`src/rtl/phy_rx_unstriper_if.sv`:
```
// Lane-side and word-side signals of the two-lane receive unstriper.
// The master drives the lanes; the slave (the unstriper) drives the word outputs.
interface phy_rx_unstriper_if;
  logic [7:0]  data_in_0;
  logic [7:0]  data_in_1;
  logic        valid_in0;
  logic        valid_in1;
  logic [31:0] data_out;
  logic        valid_out;
  logic        active;
  logic        error;

  modport master (
    output data_in_0, data_in_1, valid_in0, valid_in1,
    input  data_out, valid_out, active, error
  );

  modport slave (
    input  data_in_0, data_in_1, valid_in0, valid_in1,
    output data_out, valid_out, active, error
  );
endinterface

```
`src/rtl/phy_rx_unstriper.sv`:
```
// Two-lane receive unstriper: trains on idle symbols, then joins pairs of
// byte-pair beats into 32-bit words and flags framing errors.
module phy_rx_unstriper #(
  parameter logic [7:0]  IDLE_SYM = 8'hBC,
  parameter int unsigned BC_COUNT = 4
) (
  input  logic               clk_2f,
  input  logic               reset,
  phy_rx_unstriper_if.slave  lanes
);

  localparam logic [3:0] BC_LIMIT = 4'(BC_COUNT);

  typedef enum logic {
    SEARCH = 1'b0,
    ACTIVE = 1'b1
  } state_t;

  state_t      state_q, state_d;
  logic [3:0]  count_q, count_d;
  logic        phase_q, phase_d;
  logic [15:0] hold_q, hold_d;
  logic [31:0] data_out_q, data_out_d;
  logic        valid_out_q, valid_out_d;
  logic        error_q, error_d;
  logic        is_idle;
  logic        both_valid;
  logic        valid_split;

  assign is_idle = !lanes.valid_in0 && !lanes.valid_in1 &&
                   (lanes.data_in_0 == IDLE_SYM) && (lanes.data_in_1 == IDLE_SYM);
  assign both_valid  = lanes.valid_in0 && lanes.valid_in1;
  assign valid_split = lanes.valid_in0 != lanes.valid_in1;

  always_comb begin
    state_d     = state_q;
    count_d     = count_q;
    phase_d     = phase_q;
    hold_d      = hold_q;
    data_out_d  = data_out_q;
    valid_out_d = 1'b0;
    error_d     = 1'b0;

    unique case (state_q)
      SEARCH: begin
        phase_d = 1'b0;
        // Any non-idle cycle, data included, restarts training silently.
        if (is_idle) begin
          if (count_q < BC_LIMIT) count_d = count_q + 4'd1;
        end else begin
          count_d = 4'd0;
        end
        if (count_d == BC_LIMIT) state_d = ACTIVE;
      end

      ACTIVE: begin
        if (both_valid) begin
          if (!phase_q) begin
            hold_d  = {lanes.data_in_0, lanes.data_in_1};
            phase_d = 1'b1;
          end else begin
            data_out_d  = {hold_q, lanes.data_in_0, lanes.data_in_1};
            valid_out_d = 1'b1;
            phase_d     = 1'b0;
          end
        end else if (valid_split) begin
          error_d = 1'b1;
          phase_d = 1'b0;
        end else if (is_idle) begin
          error_d = phase_q;
          phase_d = 1'b0;
        end else begin
          // Garbage on idle lanes means alignment is lost: retrain.
          error_d = 1'b1;
          phase_d = 1'b0;
          count_d = 4'd0;
          state_d = SEARCH;
        end
      end

      default: state_d = SEARCH;
    endcase
  end

  always_ff @(posedge clk_2f or negedge reset) begin
    if (!reset) begin
      state_q     <= SEARCH;
      count_q     <= 4'd0;
      phase_q     <= 1'b0;
      hold_q      <= 16'd0;
      data_out_q  <= 32'd0;
      valid_out_q <= 1'b0;
      error_q     <= 1'b0;
    end else begin
      state_q     <= state_d;
      count_q     <= count_d;
      phase_q     <= phase_d;
      hold_q      <= hold_d;
      data_out_q  <= data_out_d;
      valid_out_q <= valid_out_d;
      error_q     <= error_d;
    end
  end

  assign lanes.data_out  = data_out_q;
  assign lanes.valid_out = valid_out_q;
  assign lanes.active    = (state_q == ACTIVE);
  assign lanes.error     = error_q;

endmodule
```
`src/flat_wrapper.sv`:
```
// flat-port wrapper written by rule: the top's interface ports become plain ports
module phy_rx_unstriper_flat 
#(
  parameter logic [7:0]  IDLE_SYM = 8'hBC,
  parameter int unsigned BC_COUNT = 4
)
  (clk_2f, reset, lanes_data_in_0, lanes_data_in_1, lanes_valid_in0, lanes_valid_in1, lanes_data_out, lanes_valid_out, lanes_active, lanes_error);
  phy_rx_unstriper_if lanes_i ();
  input  logic clk_2f;
  input  logic reset;
  input wire logic [$bits(lanes_i.data_in_0)-1:0] lanes_data_in_0;
  input wire logic [$bits(lanes_i.data_in_1)-1:0] lanes_data_in_1;
  input wire logic [$bits(lanes_i.valid_in0)-1:0] lanes_valid_in0;
  input wire logic [$bits(lanes_i.valid_in1)-1:0] lanes_valid_in1;
  output wire logic [$bits(lanes_i.data_out)-1:0] lanes_data_out;
  output wire logic [$bits(lanes_i.valid_out)-1:0] lanes_valid_out;
  output wire logic [$bits(lanes_i.active)-1:0] lanes_active;
  output wire logic [$bits(lanes_i.error)-1:0] lanes_error;
  assign lanes_i.data_in_0 = lanes_data_in_0;
  assign lanes_i.data_in_1 = lanes_data_in_1;
  assign lanes_i.valid_in0 = lanes_valid_in0;
  assign lanes_i.valid_in1 = lanes_valid_in1;
  assign lanes_data_out = lanes_i.data_out;
  assign lanes_valid_out = lanes_i.valid_out;
  assign lanes_active = lanes_i.active;
  assign lanes_error = lanes_i.error;
  phy_rx_unstriper #(.IDLE_SYM(IDLE_SYM), .BC_COUNT(BC_COUNT)) u_core (.clk_2f(clk_2f), .reset(reset), .lanes(lanes_i));
endmodule
```
`config.mk`:
```
export PLATFORM = ihp-sg13g2
export DESIGN_NAME = phy_rx_unstriper_flat
export DESIGN_NICKNAME = d
export VERILOG_FILES = /design/src/rtl/phy_rx_unstriper_if.sv /design/src/rtl/phy_rx_unstriper.sv /design/src/flat_wrapper.sv
export SDC_FILE = /design/constraint.sdc
export NUM_CORES = 1
export LEC_CHECK = 0
export BUFFER_PORTS_ARGS = -buffer_cell sg13g2_buf_2
export CAP_MARGIN = 30
export CORE_MARGIN = 24
export CORE_UTILIZATION = 53
export DETAILED_ROUTE_END_ITERATION = 7
export PLACE_DENSITY = 0.8
export SLEW_MARGIN = 0
export SYNTH_ARGS = -nofsm -noshare
export SYNTH_HDL_FRONTEND = slang
export SYNTH_SLANG_ARGS = --single-unit
```
`constraint.sdc`:
```
create_clock -name clk_2f -period 1.23 [get_ports clk_2f]
set_input_delay 0.123 -clock clk_2f [delete_from_list [all_inputs] [get_ports clk_2f]]
set_output_delay 0.123 -clock clk_2f [all_outputs]
set_load 0.005 [all_outputs]
```
==> results of run 1 <==
-- worst max-delay path, delay by kind of cell, from the launching register on --
| kind | cells | cell delay [ns] |
|---|---|---|
| buffers and inverters | 2 | 0.32 |
| DFF | 1 | 0.27 |
| muxes | 1 | 0.18 |
| and+or+nand+nor | 1 | 0.15 |
-- per-stage QoR --
stage	hold WS, ns	cell area (µm²)	setup slack [ns]	util, %	total power (µW)
2_1_floorplan	0.220	4200	0.191	-	2740
3_3_place_gp	0.282	4750	0.236	64.4	2840
3_5_place_dp	0.299	4750	0.204	64.4	2850
4_1_cts	0.0817	4880	0.185	66.1	3450
5_1_grt	0.0678	4880	0.0951	66.1	3530
6_report	0.0938	4880	0.193	66.1	3430
-- final cells by class --
| class | count | area share [%] |
|---|---|---|
| Sequential cell | 56 | 56.2 |
| Inverter | 7 | 1.04 |
| Clock buffer | 9 | 2.67 |
| Multi-Input combinational cell | 88 | 26.6 |
| Timing Repair Buffer | 75 | 13.5 |
-- kinds of logic (layout without fill, tap and decap cells) --
group / count (synthesis) / count (layout) / share of synthesized area (%)
buffers and inverters: 13 / 91 / 3.67
and+or+nand+nor: 29 / 29 / 7.44
muxes: 47 / 47 / 20.6
AOI/OAI and AO/OA: 12 / 12 / 2.89
DFF: 56 / 56 / 65.4
-- layer usage --
layer / wire (µm) / vias to the layer above
Metal2: 3710 / 660
Metal3: 3330 / 29
Metal5: 0 / -
Metal4: 130 / 0
Metal1: - / 759
-- synthesized netlist by cell type --
| cell type | instances |
|---|---|
| buf_1 | 1 |
| nand3_1 | 1 |
| a21oi_2 | 1 |
| dfrbpq_1 | 56 |
| mux2_2 | 7 |
| nor3_1 | 1 |
| nand4_1 | 6 |
| a22oi_1 | 2 |
| buf_16 | 1 |
| mux2_1 | 40 |
| inv_1 | 6 |
| buf_8 | 1 |
| nor2b_1 | 1 |
| a21o_1 | 1 |
| o21ai_1 | 4 |
| nand2_1 | 4 |
| or2_1 | 4 |
| nor4_1 | 1 |
| and3_1 | 1 |
| inv_8 | 1 |
| buf_2 | 3 |
| a21oi_1 | 4 |
| nor3_2 | 1 |
| nor4_2 | 2 |
| and4_2 | 1 |
| nor2_1 | 2 |
| nand2b_1 | 3 |
| or3_1 | 1 |
-- flip-flops by register name (all words and copies together) (netlist names) --
name / count
u_core.lanes.error: 1
u_core.hold_q: 16
u_core.lanes.active: 1
u_core.count_q: 4
u_core.phase_q: 1
u_core.lanes.valid_out: 1
u_core.lanes.data_out: 32
-- power by group --
| part | internal, µW | total [µW] | switching, µW |
|---|---|---|---|
| Sequential | 2610 | 2650 | 40.7 |
| Combinational | 98.4 | 168 | 69.4 |
| Clock | 269 | 612 | 343 |
-- worst max-delay path by stage --
stage | startpoint | depth (start not counted) | slack (ns) | end
after CTS | u_core.lanes.active | 4 | 0.19 | u_core.lanes.data_out[8]
after floorplan | u_core.lanes.active | 5 | 0.19 | u_core.hold_q[10]
final | u_core.lanes.active | 4 | 0.19 | u_core.lanes.data_out[8]
after global placement | u_core.lanes.active | 4 | 0.24 | u_core.hold_q[5]
after global routing | u_core.lanes.active | 4 | 0.1 | u_core.lanes.data_out[8]
after detailed placement | lanes_data_in_1[5] | 5 | 0.20 | u_core.count_q[2]
==> run summary, run 1 <==
Vias per std cell -> 6.16
Rel. slew slack -> 88.0%
RR Endpoint -> u_core.lanes.data_out[8]
Grt Metal4 use -> 0%
DP Cell Count -> 226
Gr usage total -> 5.33%
Initial antenna violation count -> 0
CTS Root Buffer Type -> buf_4
Post-synthesis cell area -> 0.00420 mm²
R2R depth -> 4
Final hold vios -> 0
Post-Syn Nets -> 177
Global-route wire length before repair -> 11,000 µm
CP peak stage delay -> 0.27 ns
Outcome -> finished, final reports clean
# diodes -> 0
WL final -> 7160 µm
WP data arrival -> 1.15 ns
Ys Warns -> 1
Initial Utilization -> 56.8%
Final Cycle Share -> 84.3%
Max Cap Viol -> 0
Chip Height -> 137 µm
Gr busiest metal -> Metal2
Fin cells -> 235
#FFs+latches synth -> 56
Number of CTS-inserted buffers -> 9
CP max FO -> 8
Rows -> 22
Clock Path Buffers -> 2
Crit-path slowest cell -> dfrbpq_1
Hpwl dp -> 5870 µm
GP Congestion -> 0.499
Setup Buffers After CTS -> 0
LEAKAGE -> 0.190 µW
Yosys top cell area share -> 65.4%
Area grow syn2layout -> 16.4%
Residual DRC -> 0
RSZ-0062 raised after global routing -> false
R2r startpoint -> u_core.lanes.active
Multi-input gate area -> 0.00130 mm²
GR Overflow Total -> 0
Worst min path class -> in2reg
Worst-skew pair later-pin latency -> 0.23 ns
Metal3 Use GR -> 8.79%
Fill cells -> 328
Fin nets -> 257
H-tree levels -> 3
Fmax -> 964 MHz
Dominant cell type by area after synthesis -> dfrbpq_1
Die ar. -> 0.0188 mm²
Drt wl/cell -> 30.5 µm
Setup violations, final -> 0
Skew final -> 0.00379 ns
Crit. End Element -> register
Via count -> 1,448
Sequential area share after synthesis -> 65.4%
Max-fanout violation count -> 0
WHS Path Cells -> 2
Worst Path Class, Setup -> reg2reg
Fin crit period -> 1.04 ns
Final ANT Viol Nets -> 0
Number of port buffers -> 54
FF/Latch Area -> 0.00274 mm²
Worst path required time -> 1.34 ns
PostCTS Resize Cnt -> 0
Core ar. -> 0.00738 mm²
Tap Cells -> 0
Hold Crit Start -> lanes_data_in_1[3]
Reg2Reg Setup Slack -> 0.19 ns
Ports -> 55
Number of global-route vias before repair -> 1,610
Metal2 GRT Util -> 13.0%
PD cells -> 702 mW/mm²
Synth Area per Inst -> 26.7 µm²
Iter 0 DRT Violations -> 86
Synth cell types -> 28
Synth Instances -> 157
Pin count of the biggest net entering global routing -> 9
Worst-path clk slew -> 0.05 ns
Critical path launch point type -> register
Top post-synthesis cells by area -> dfrbpq_1 (65%), mux2_1 (17%), mux2_2 (3.3%)
Clock Sinks -> 56
Share of cells above drive strength 1 -> 34.0%
Worst-Margin Slew -> 0.301 ns
DR pass1 iterations -> 4
Hold Buf Count CTS -> 0
Die Wd -> 137 µm
Hold Path End -> u_core.lanes.data_out[3]
Peak VDD IR -> 0.00525 V
Worst path cell trace -> nand4_1, buf_4, buf_1, mux2_1
Most frequent cells in the layout -> buf_2 (56), dfrbpq_1 (56), mux2_1 (40)
CTS tree -> built
Slew Viols, Final -> 0
Setup TNS -> 0 ns
Note: power is estimated with default switching activity, not from simulation.
==> run 2: changes to the inputs <==
ABC_AREA = 1   (was default)
CORE_UTILIZATION = 48   (was 53)
PLACE_DENSITY = 0.77   (was 0.8)
clock period = 0.95 ns   (was 1.23 ns; I/O delays follow)
==> run 2 against run 1 <==
Net effect: maximum frequency up 15%; clock skew about the same; global-route usage up 0.14 points; die area grew 6.9%; via count rose by 18%; count of clock-buffer cells in the layout did not move; sequential share of layout area down 3.4 points; hold slack got worse by 0.033 ns; routed wire length grew 8.7%; power is 20% higher; area after synthesis rose by 0.22%.
==> run summary, run 2 <==
Synth Instances -> 217 (+38%)
CTS tree -> built
Crit. End Element -> register
Worst path required time -> 1.07 ns (-0.27 ns)
Skew final -> 0.00347 ns (-0.000324 ns)
GP Congestion -> 0.511 (+2.4%)
Initial Utilization -> 49.5% (-7.3 points)
Utilization after layout -> 61.2% (-4.9 points)
CP max FO -> 8 (unchanged)
Hold Buf Count CTS -> 0 (unchanged)
Critical path launch point type -> register
H-tree levels -> 3 (unchanged)
Compound-Gate Fraction of Synth Area -> 7.77% (+4.9 points)
WP data arrival -> 1.02 ns (-0.13 ns)
Multiplexer share of the synthesized area -> 6.90% (-14 points)
Outcome -> finished, final reports clean
Chip Height -> 142 µm (+3.4%)
Top-count cell post-synth -> dfrbpq_1
Fin cells -> 308 (+31%)
DP Cell Count -> 291 (+29%)
Fill cells -> 452 (+38%)
FF/Latch Area -> 0.00275 mm² (about the same)
Simple-Gate Fraction of Synth Area -> 14.2% (+6.8 points)
Most frequent cells in the layout -> buf_2 (60), dfrbpq_1 (55), nand2_1 (49)
Metal2 WL -> 4550 µm (+23%)
WHS Path Cells -> 3 (+1)
Final hold vios -> 0 (unchanged)
Tap Cells -> 0 (unchanged)
Synth cell count leaders -> dfrbpq_1 (56), nand2_1 (49), o21ai_1 (34)
Vias per std cell -> 5.55 (-9.9%)
Number of CTS-inserted buffers -> 9 (unchanged)
Setup violations, final -> 0 (unchanged)
DR pass1 iterations -> 4 (unchanged)
Pin count of the biggest net entering global routing -> 9 (unchanged)
Reg2Reg Setup Slack -> 0.05 ns (-0.14 ns)
Worst Path Class, Setup -> reg2reg
GR Overflow Total -> 0 (unchanged)
Die ar. -> 0.0201 mm² (+6.9%)
Multi-input gate area -> 0.00124 mm² (-4.2%)
PD cells -> 788 mW/mm² (+12%)
WL final -> 7780 µm (+8.7%)
Ys Warns -> 1 (unchanged)
Core ar. -> 0.00849 mm² (+15%)
Synth Flop Type -> dfrbpq_1
Post-synthesis cell area -> 0.00421 mm² (+0.22%)
Max-fanout violation count -> 0 (unchanged)
Via count -> 1,709 (+18%)
Design area -> 0.00520 mm² (+6.5%)
Worst min path class -> in2reg
Metal4 routed WL -> 122 µm (-6.2%)
Die Wd -> 142 µm (+3.4%)
Peak VDD IR -> 0.00689 V (+31%)
Rel. slew slack -> 92.2% (+4.2 points)
Final Cycle Share -> 94.7% (+10 points)
Number of global-route vias before repair -> 1,745 (+8.4%)
Most common cell after layout, fill and taps aside -> buf_2
Top post-synthesis cells by area -> dfrbpq_1 (65%), nand2_1 (8.5%), o21ai_1 (7.3%)
Residual DRC -> 0 (unchanged)
Ports -> 55 (unchanged)
Fin nets -> 330 (+28%)
#FFs+latches synth -> 56 (unchanged)
CTS Root Buffer Type -> buf_4
Number of port buffers -> 54 (unchanged)
Iter 0 DRT Violations -> 85 (-1.2%)
Max FFs per register -> 32 (unchanged)
Worst-skew pair later-pin latency -> 0.23 ns (about the same)
Sequential area share after synthesis -> 65.2% (-0.14 points)
WL Metal3 -> 3110 µm (-6.5%)
Gr usage total -> 5.47% (+0.14 points)
Final ANT Viol Nets -> 0 (unchanged)
Final Power -> 4100 µW (+20%)
Drt wl/cell -> 25.3 µm (-17%)
Post-Syn Nets -> 237 (+34%)
Fmax -> 1110 MHz (+15%)
Clock Sinks -> 56 (unchanged)
Max Cap Viol -> 0 (unchanged)
Yosys top cell area share -> 65.2% (-0.14 points)
Clock Path Buffers -> 2 (unchanged)
Share of cells above drive strength 1 -> 26.9% (-7.1 points)
# diodes -> 0 (unchanged)
Fin crit period -> 0.900 ns (-0.137 ns)
RSZ-0062 raised after global routing -> true
Hpwl dp -> 6200 µm (+5.7%)
Worst-Margin Slew -> 0.197 ns (-0.105 ns)
Slew Viols, Final -> 0 (unchanged)
WHS -> 0.0607 ns (-0.0331 ns)
Global-route wire length before repair -> 11,700 µm (+6.2%)
Xor/xnor share of the synthesized area -> 0.690% (+0.69 points)
Largest family of logic cells by synthesized area -> simple AND/OR/NAND/NOR gates
Placed inst area -> 0.00488 mm² (+2.6%)
Worst-path clk slew -> 0.05 ns (about the same)
Area grow syn2layout -> 23.6%
R2R depth -> 6 (+2)
LEAKAGE -> 0.234 µW (+23%)
Synth Area per Inst -> 19.4 µm² (-27%)
Initial antenna violation count -> 0 (unchanged)
Dominant cell type by area after synthesis -> dfrbpq_1
Synth cell types -> 22 (-21%)
Rows -> 24 (+9.1%)
[run 2: cell count changes in the layout (fill, tap and decap cells not counted), sizes merged, moves of 3 or more]
cell   delta
a21oi     -3
inv      +16
o21ai    +30
or2       -4
nor2      +8
nand3     +5
nor4      -3
mux2     -31
buf      +15
nand4     -5
nand2    +47
[run 2: cells by family after synthesis]
family,count (synthesis)
AND/OR/NAND/NOR,76
flip-flops,56
AO/OA/AOI/OAI,36
buffers and inverters,31
multiplexers,16
XOR/XNOR,2
[run 2: metal layers]
layer	vias to the layer above	GRT usage, %	share of wire [%]
Metal5	-	0	0
Metal4	0	0	1.6
Metal3	30	7.82	40
Metal2	743	14.9	58
Metal1	936	-	-
[run 2: layout make-up]
class                      count  share of cell area (%)
multi-input combinational    130                    23.9
sequential                    56                    52.8
timing repair buffer          90                    18.3
clock buffer                   9                    2.51
inverter                      23                    2.44
[run 2: per-stage QoR]
stage               TNS [ns]  setup WS [ns]
floorplan                  0         0.0357
global placement           0         0.0404
detailed placement  -0.00792       -0.00363
CTS                        0         0.0339
global route         -0.0227        -0.0156
finish                     0         0.0499
[run 2: path summary, 6_finish.rpt]
check                                               from                   endpoint
worst max-delay path                 u_core.lanes.active  u_core.lanes.data_out[27]
worst min register to register  u_core.lanes.data_out[4]   u_core.lanes.data_out[4]
max in group asynchronous                          reset  u_core.lanes.data_out[30]
min in group asynchronous                          reset  u_core.lanes.data_out[17]
worst min-delay path                  lanes_data_in_1[4]           u_core.hold_q[4]
worst max register to register       u_core.lanes.active  u_core.lanes.data_out[27]
[run 2: critical path, cell delays in order, from the launching register on]
cell	delay (ns)
dfrbpq_2	0.19
inv_2	0.03
nor3_2	0.10
nand2_2	0.13
buf_8	0.12
buf_8	0.08
mux2_1	0.12
[run 2: power by group]
group          total, µW  switching, µW  internal, µW
clock                813            464           349
combinational        113           70.7          42.0
sequential          3170       0.000211          3170
total               4100            535          3560
[run 2: repair_timing]
item	4_1_cts	5_1_grt
resized for setup	0	15
setup buffers	0	8
setup endpoints to repair	0	25
==> run 3: changes to the inputs <==
RECOVER_POWER = 100   (was default)
SKIP_LAST_GASP = 1   (was default)
==> run 3 against run 2 <==
Net effect: final cell count unchanged; global-route usage unchanged; die area unchanged; hold slack about the same; clock power about the same; sequential power about the same; highest routed layer unchanged.
==> run summary, run 3 (synthesized netlist as in run 2, its figures left out) <==
Outcome -> finished, final reports clean
WHS -> 0.0606 ns (-0.0000411 ns)
CTS tree -> built
Max FFs per register -> 32 (unchanged)
Most common cell after layout, fill and taps aside -> buf_1
Clock Path Buffers -> 2 (unchanged)
Chip Height -> 142 µm (unchanged)
Iter 0 DRT Violations -> 87 (+2.4%)
Gr usage total -> 5.47% (unchanged)
Stages on worst setup path -> 6 (unchanged)
Worst path cell trace -> inv_2, nor3_2, nand2_2, buf_8, buf_8, mux2_1
Slew Viols, Final -> 0 (unchanged)
Crit-path slowest cell -> dfrbpq_2
Die ar. -> 0.0201 mm² (unchanged)
Rows -> 24 (unchanged)
Worst Path Class, Setup -> reg2reg
Hpwl dp -> 6200 µm (unchanged)
Pin count of the biggest net entering global routing -> 9 (unchanged)
Final Power -> 4090 µW (-0.11%)
DR pass1 iterations -> 4 (unchanged)
H-tree levels -> 3 (unchanged)
Setup violations, final -> 0 (unchanged)
WL final -> 7760 µm (-0.27%)
Skew final -> 0.00372 ns (+0.000250 ns)
Via count -> 1,693 (-0.94%)
Worst-path clk slew -> 0.05 ns (about the same)
Worst-Margin Slew -> 0.239 ns (+0.0420 ns)
Worst-skew pair later-pin latency -> 0.23 ns (about the same)
Vias per std cell -> 5.50 (-0.94%)
CP max FO -> 8 (unchanged)
Buf/Inv on CP -> 3 (unchanged)
Share of cells above drive strength 1 -> 14.0% (-13 points)
Tap Cells -> 0 (unchanged)
Fin crit period -> 0.904 ns (+0.00424 ns)
Number of global-route vias before repair -> 1,745 (unchanged)
# diodes -> 0 (unchanged)
Drt wl/cell -> 25.2 µm (-0.27%)
Global-route wire length before repair -> 11,700 µm (unchanged)
RSZ-0062 raised after global routing -> true
Initial antenna violation count -> 0 (unchanged)
Peak VDD IR -> 0.00620 V (-10%)
CTS Root Buffer Type -> buf_4
Crit. End Element -> register
CP Capture Point -> u_core.lanes.data_out[27]
Hold Buf Count CTS -> 0 (unchanged)
Most common cell on crit path -> buf_8
Core ar. -> 0.00849 mm² (unchanged)
GR Overflow Total -> 0 (unchanged)
Clock Sinks -> 56 (unchanged)
Utilization after layout -> 60.0% (-1.3 points)
RR Endpoint -> u_core.lanes.data_out[27]
R2r startpoint -> u_core.lanes.active
Fmax -> 1110 MHz (-0.47%)
Rel. slew slack -> 90.5% (-1.7 points)
Max Cap Viol -> 0 (unchanged)
GP Congestion -> 0.511 (unchanged)
Crit path max-delay family -> simple AND/OR/NAND/NOR gates
LEAKAGE -> 0.234 µW (+0.26%)
Area grow syn2layout -> 21.1%
Number of CTS-inserted buffers -> 9 (unchanged)
Worst Setup SP -> u_core.lanes.active
Initial Utilization -> 49.5% (unchanged)
Final ANT Viol Nets -> 0 (unchanged)
Worst min path class -> in2reg
Residual DRC -> 0 (unchanged)
Most frequent cells in the layout -> buf_1 (61), dfrbpq_1 (55), nand2_1 (49)
Final Cycle Share -> 95.2% (+0.45 points)
Ports -> 55 (unchanged)
Max-fanout violation count -> 0 (unchanged)
R2R depth -> 6 (unchanged)
PD cells -> 804 mW/mm² (+2.0%)
Number of port buffers -> 54 (unchanged)
Fill cells -> 464 (+2.7%)
Final hold vios -> 0 (unchanged)
Setup TNS -> 0 ns (unchanged)
Fin nets -> 330 (unchanged)
WP data arrival -> 1.02 ns (about the same)
Worst path required time -> 1.07 ns (about the same)
CP peak stage delay -> 0.19 ns (about the same)
Die Wd -> 142 µm (unchanged)
Critical path launch point type -> register
Reg2Reg Setup Slack -> 0.05 ns (about the same)
## run 3: stage by stage
stage	setup WS (ns)	area (µm²)	std cells
5_1_grt	-0.0156	5090	308
3_3_place_gp	0.0404	4880	291
2_1_floorplan	0.0357	4210	217
3_5_place_dp	-0.00363	4880	291
6_report	0.0457	5090	308
4_1_cts	0.0339	5010	300
## run 3: routing by layer
metal	track usage, %	vias up	wire [µm]
Metal4	0	0	118
Metal1	-	934	-
Metal5	0	-	0
Metal2	14.9	735	4520
Metal3	7.82	24	3130
## run 3: worst register-to-register path: cells and delay by family (launching register included)
| family | cells | stage delay, ns |
|---|---|---|
| muxes | 1 | 0.13 |
| buffers and inverters | 3 | 0.23 |
| and+or+nand+nor | 2 | 0.23 |
| DFF | 1 | 0.19 |
## run 3: what timing repair did
action / 4_1_cts / 5_1_grt
setup buffers: 0 / 8
endpoints found under the setup margin: 0 / 25
gates resized for setup: 0 / 14
## run 3: worst min-delay path by stage
stage / cells past startpoint / slack [ns] / from / to
after detailed placement: 2 / 0.28 / u_core.lanes.data_out[9] / u_core.lanes.data_out[9]
after CTS: 3 / 0.05 / lanes_data_in_1[4] / u_core.hold_q[4]
after global placement: 2 / 0.28 / u_core.lanes.data_out[9] / u_core.lanes.data_out[9]
final: 3 / 0.06 / lanes_data_in_1[4] / u_core.hold_q[4]
after global routing: 3 / 0.05 / lanes_data_in_0[0] / u_core.hold_q[8]
after floorplan: 0 / 0.19 / reset / u_core.count_q[0]
## run 3: power by group
group          total (µW)  internal (µW)  switching, µW
logic                 107           36.4           70.1
registers            3170           3170       0.000207
clock network         815            349            466
## run 3: area by class of cell
cell class,instances,area (µm²),area share [%]
Multi-Input combinational cell,130,1240,24.4
Timing Repair Buffer,90,844,16.6
Sequential cell,56,2750,53.9
Inverter,23,127,2.49
Clock buffer,9,131,2.57
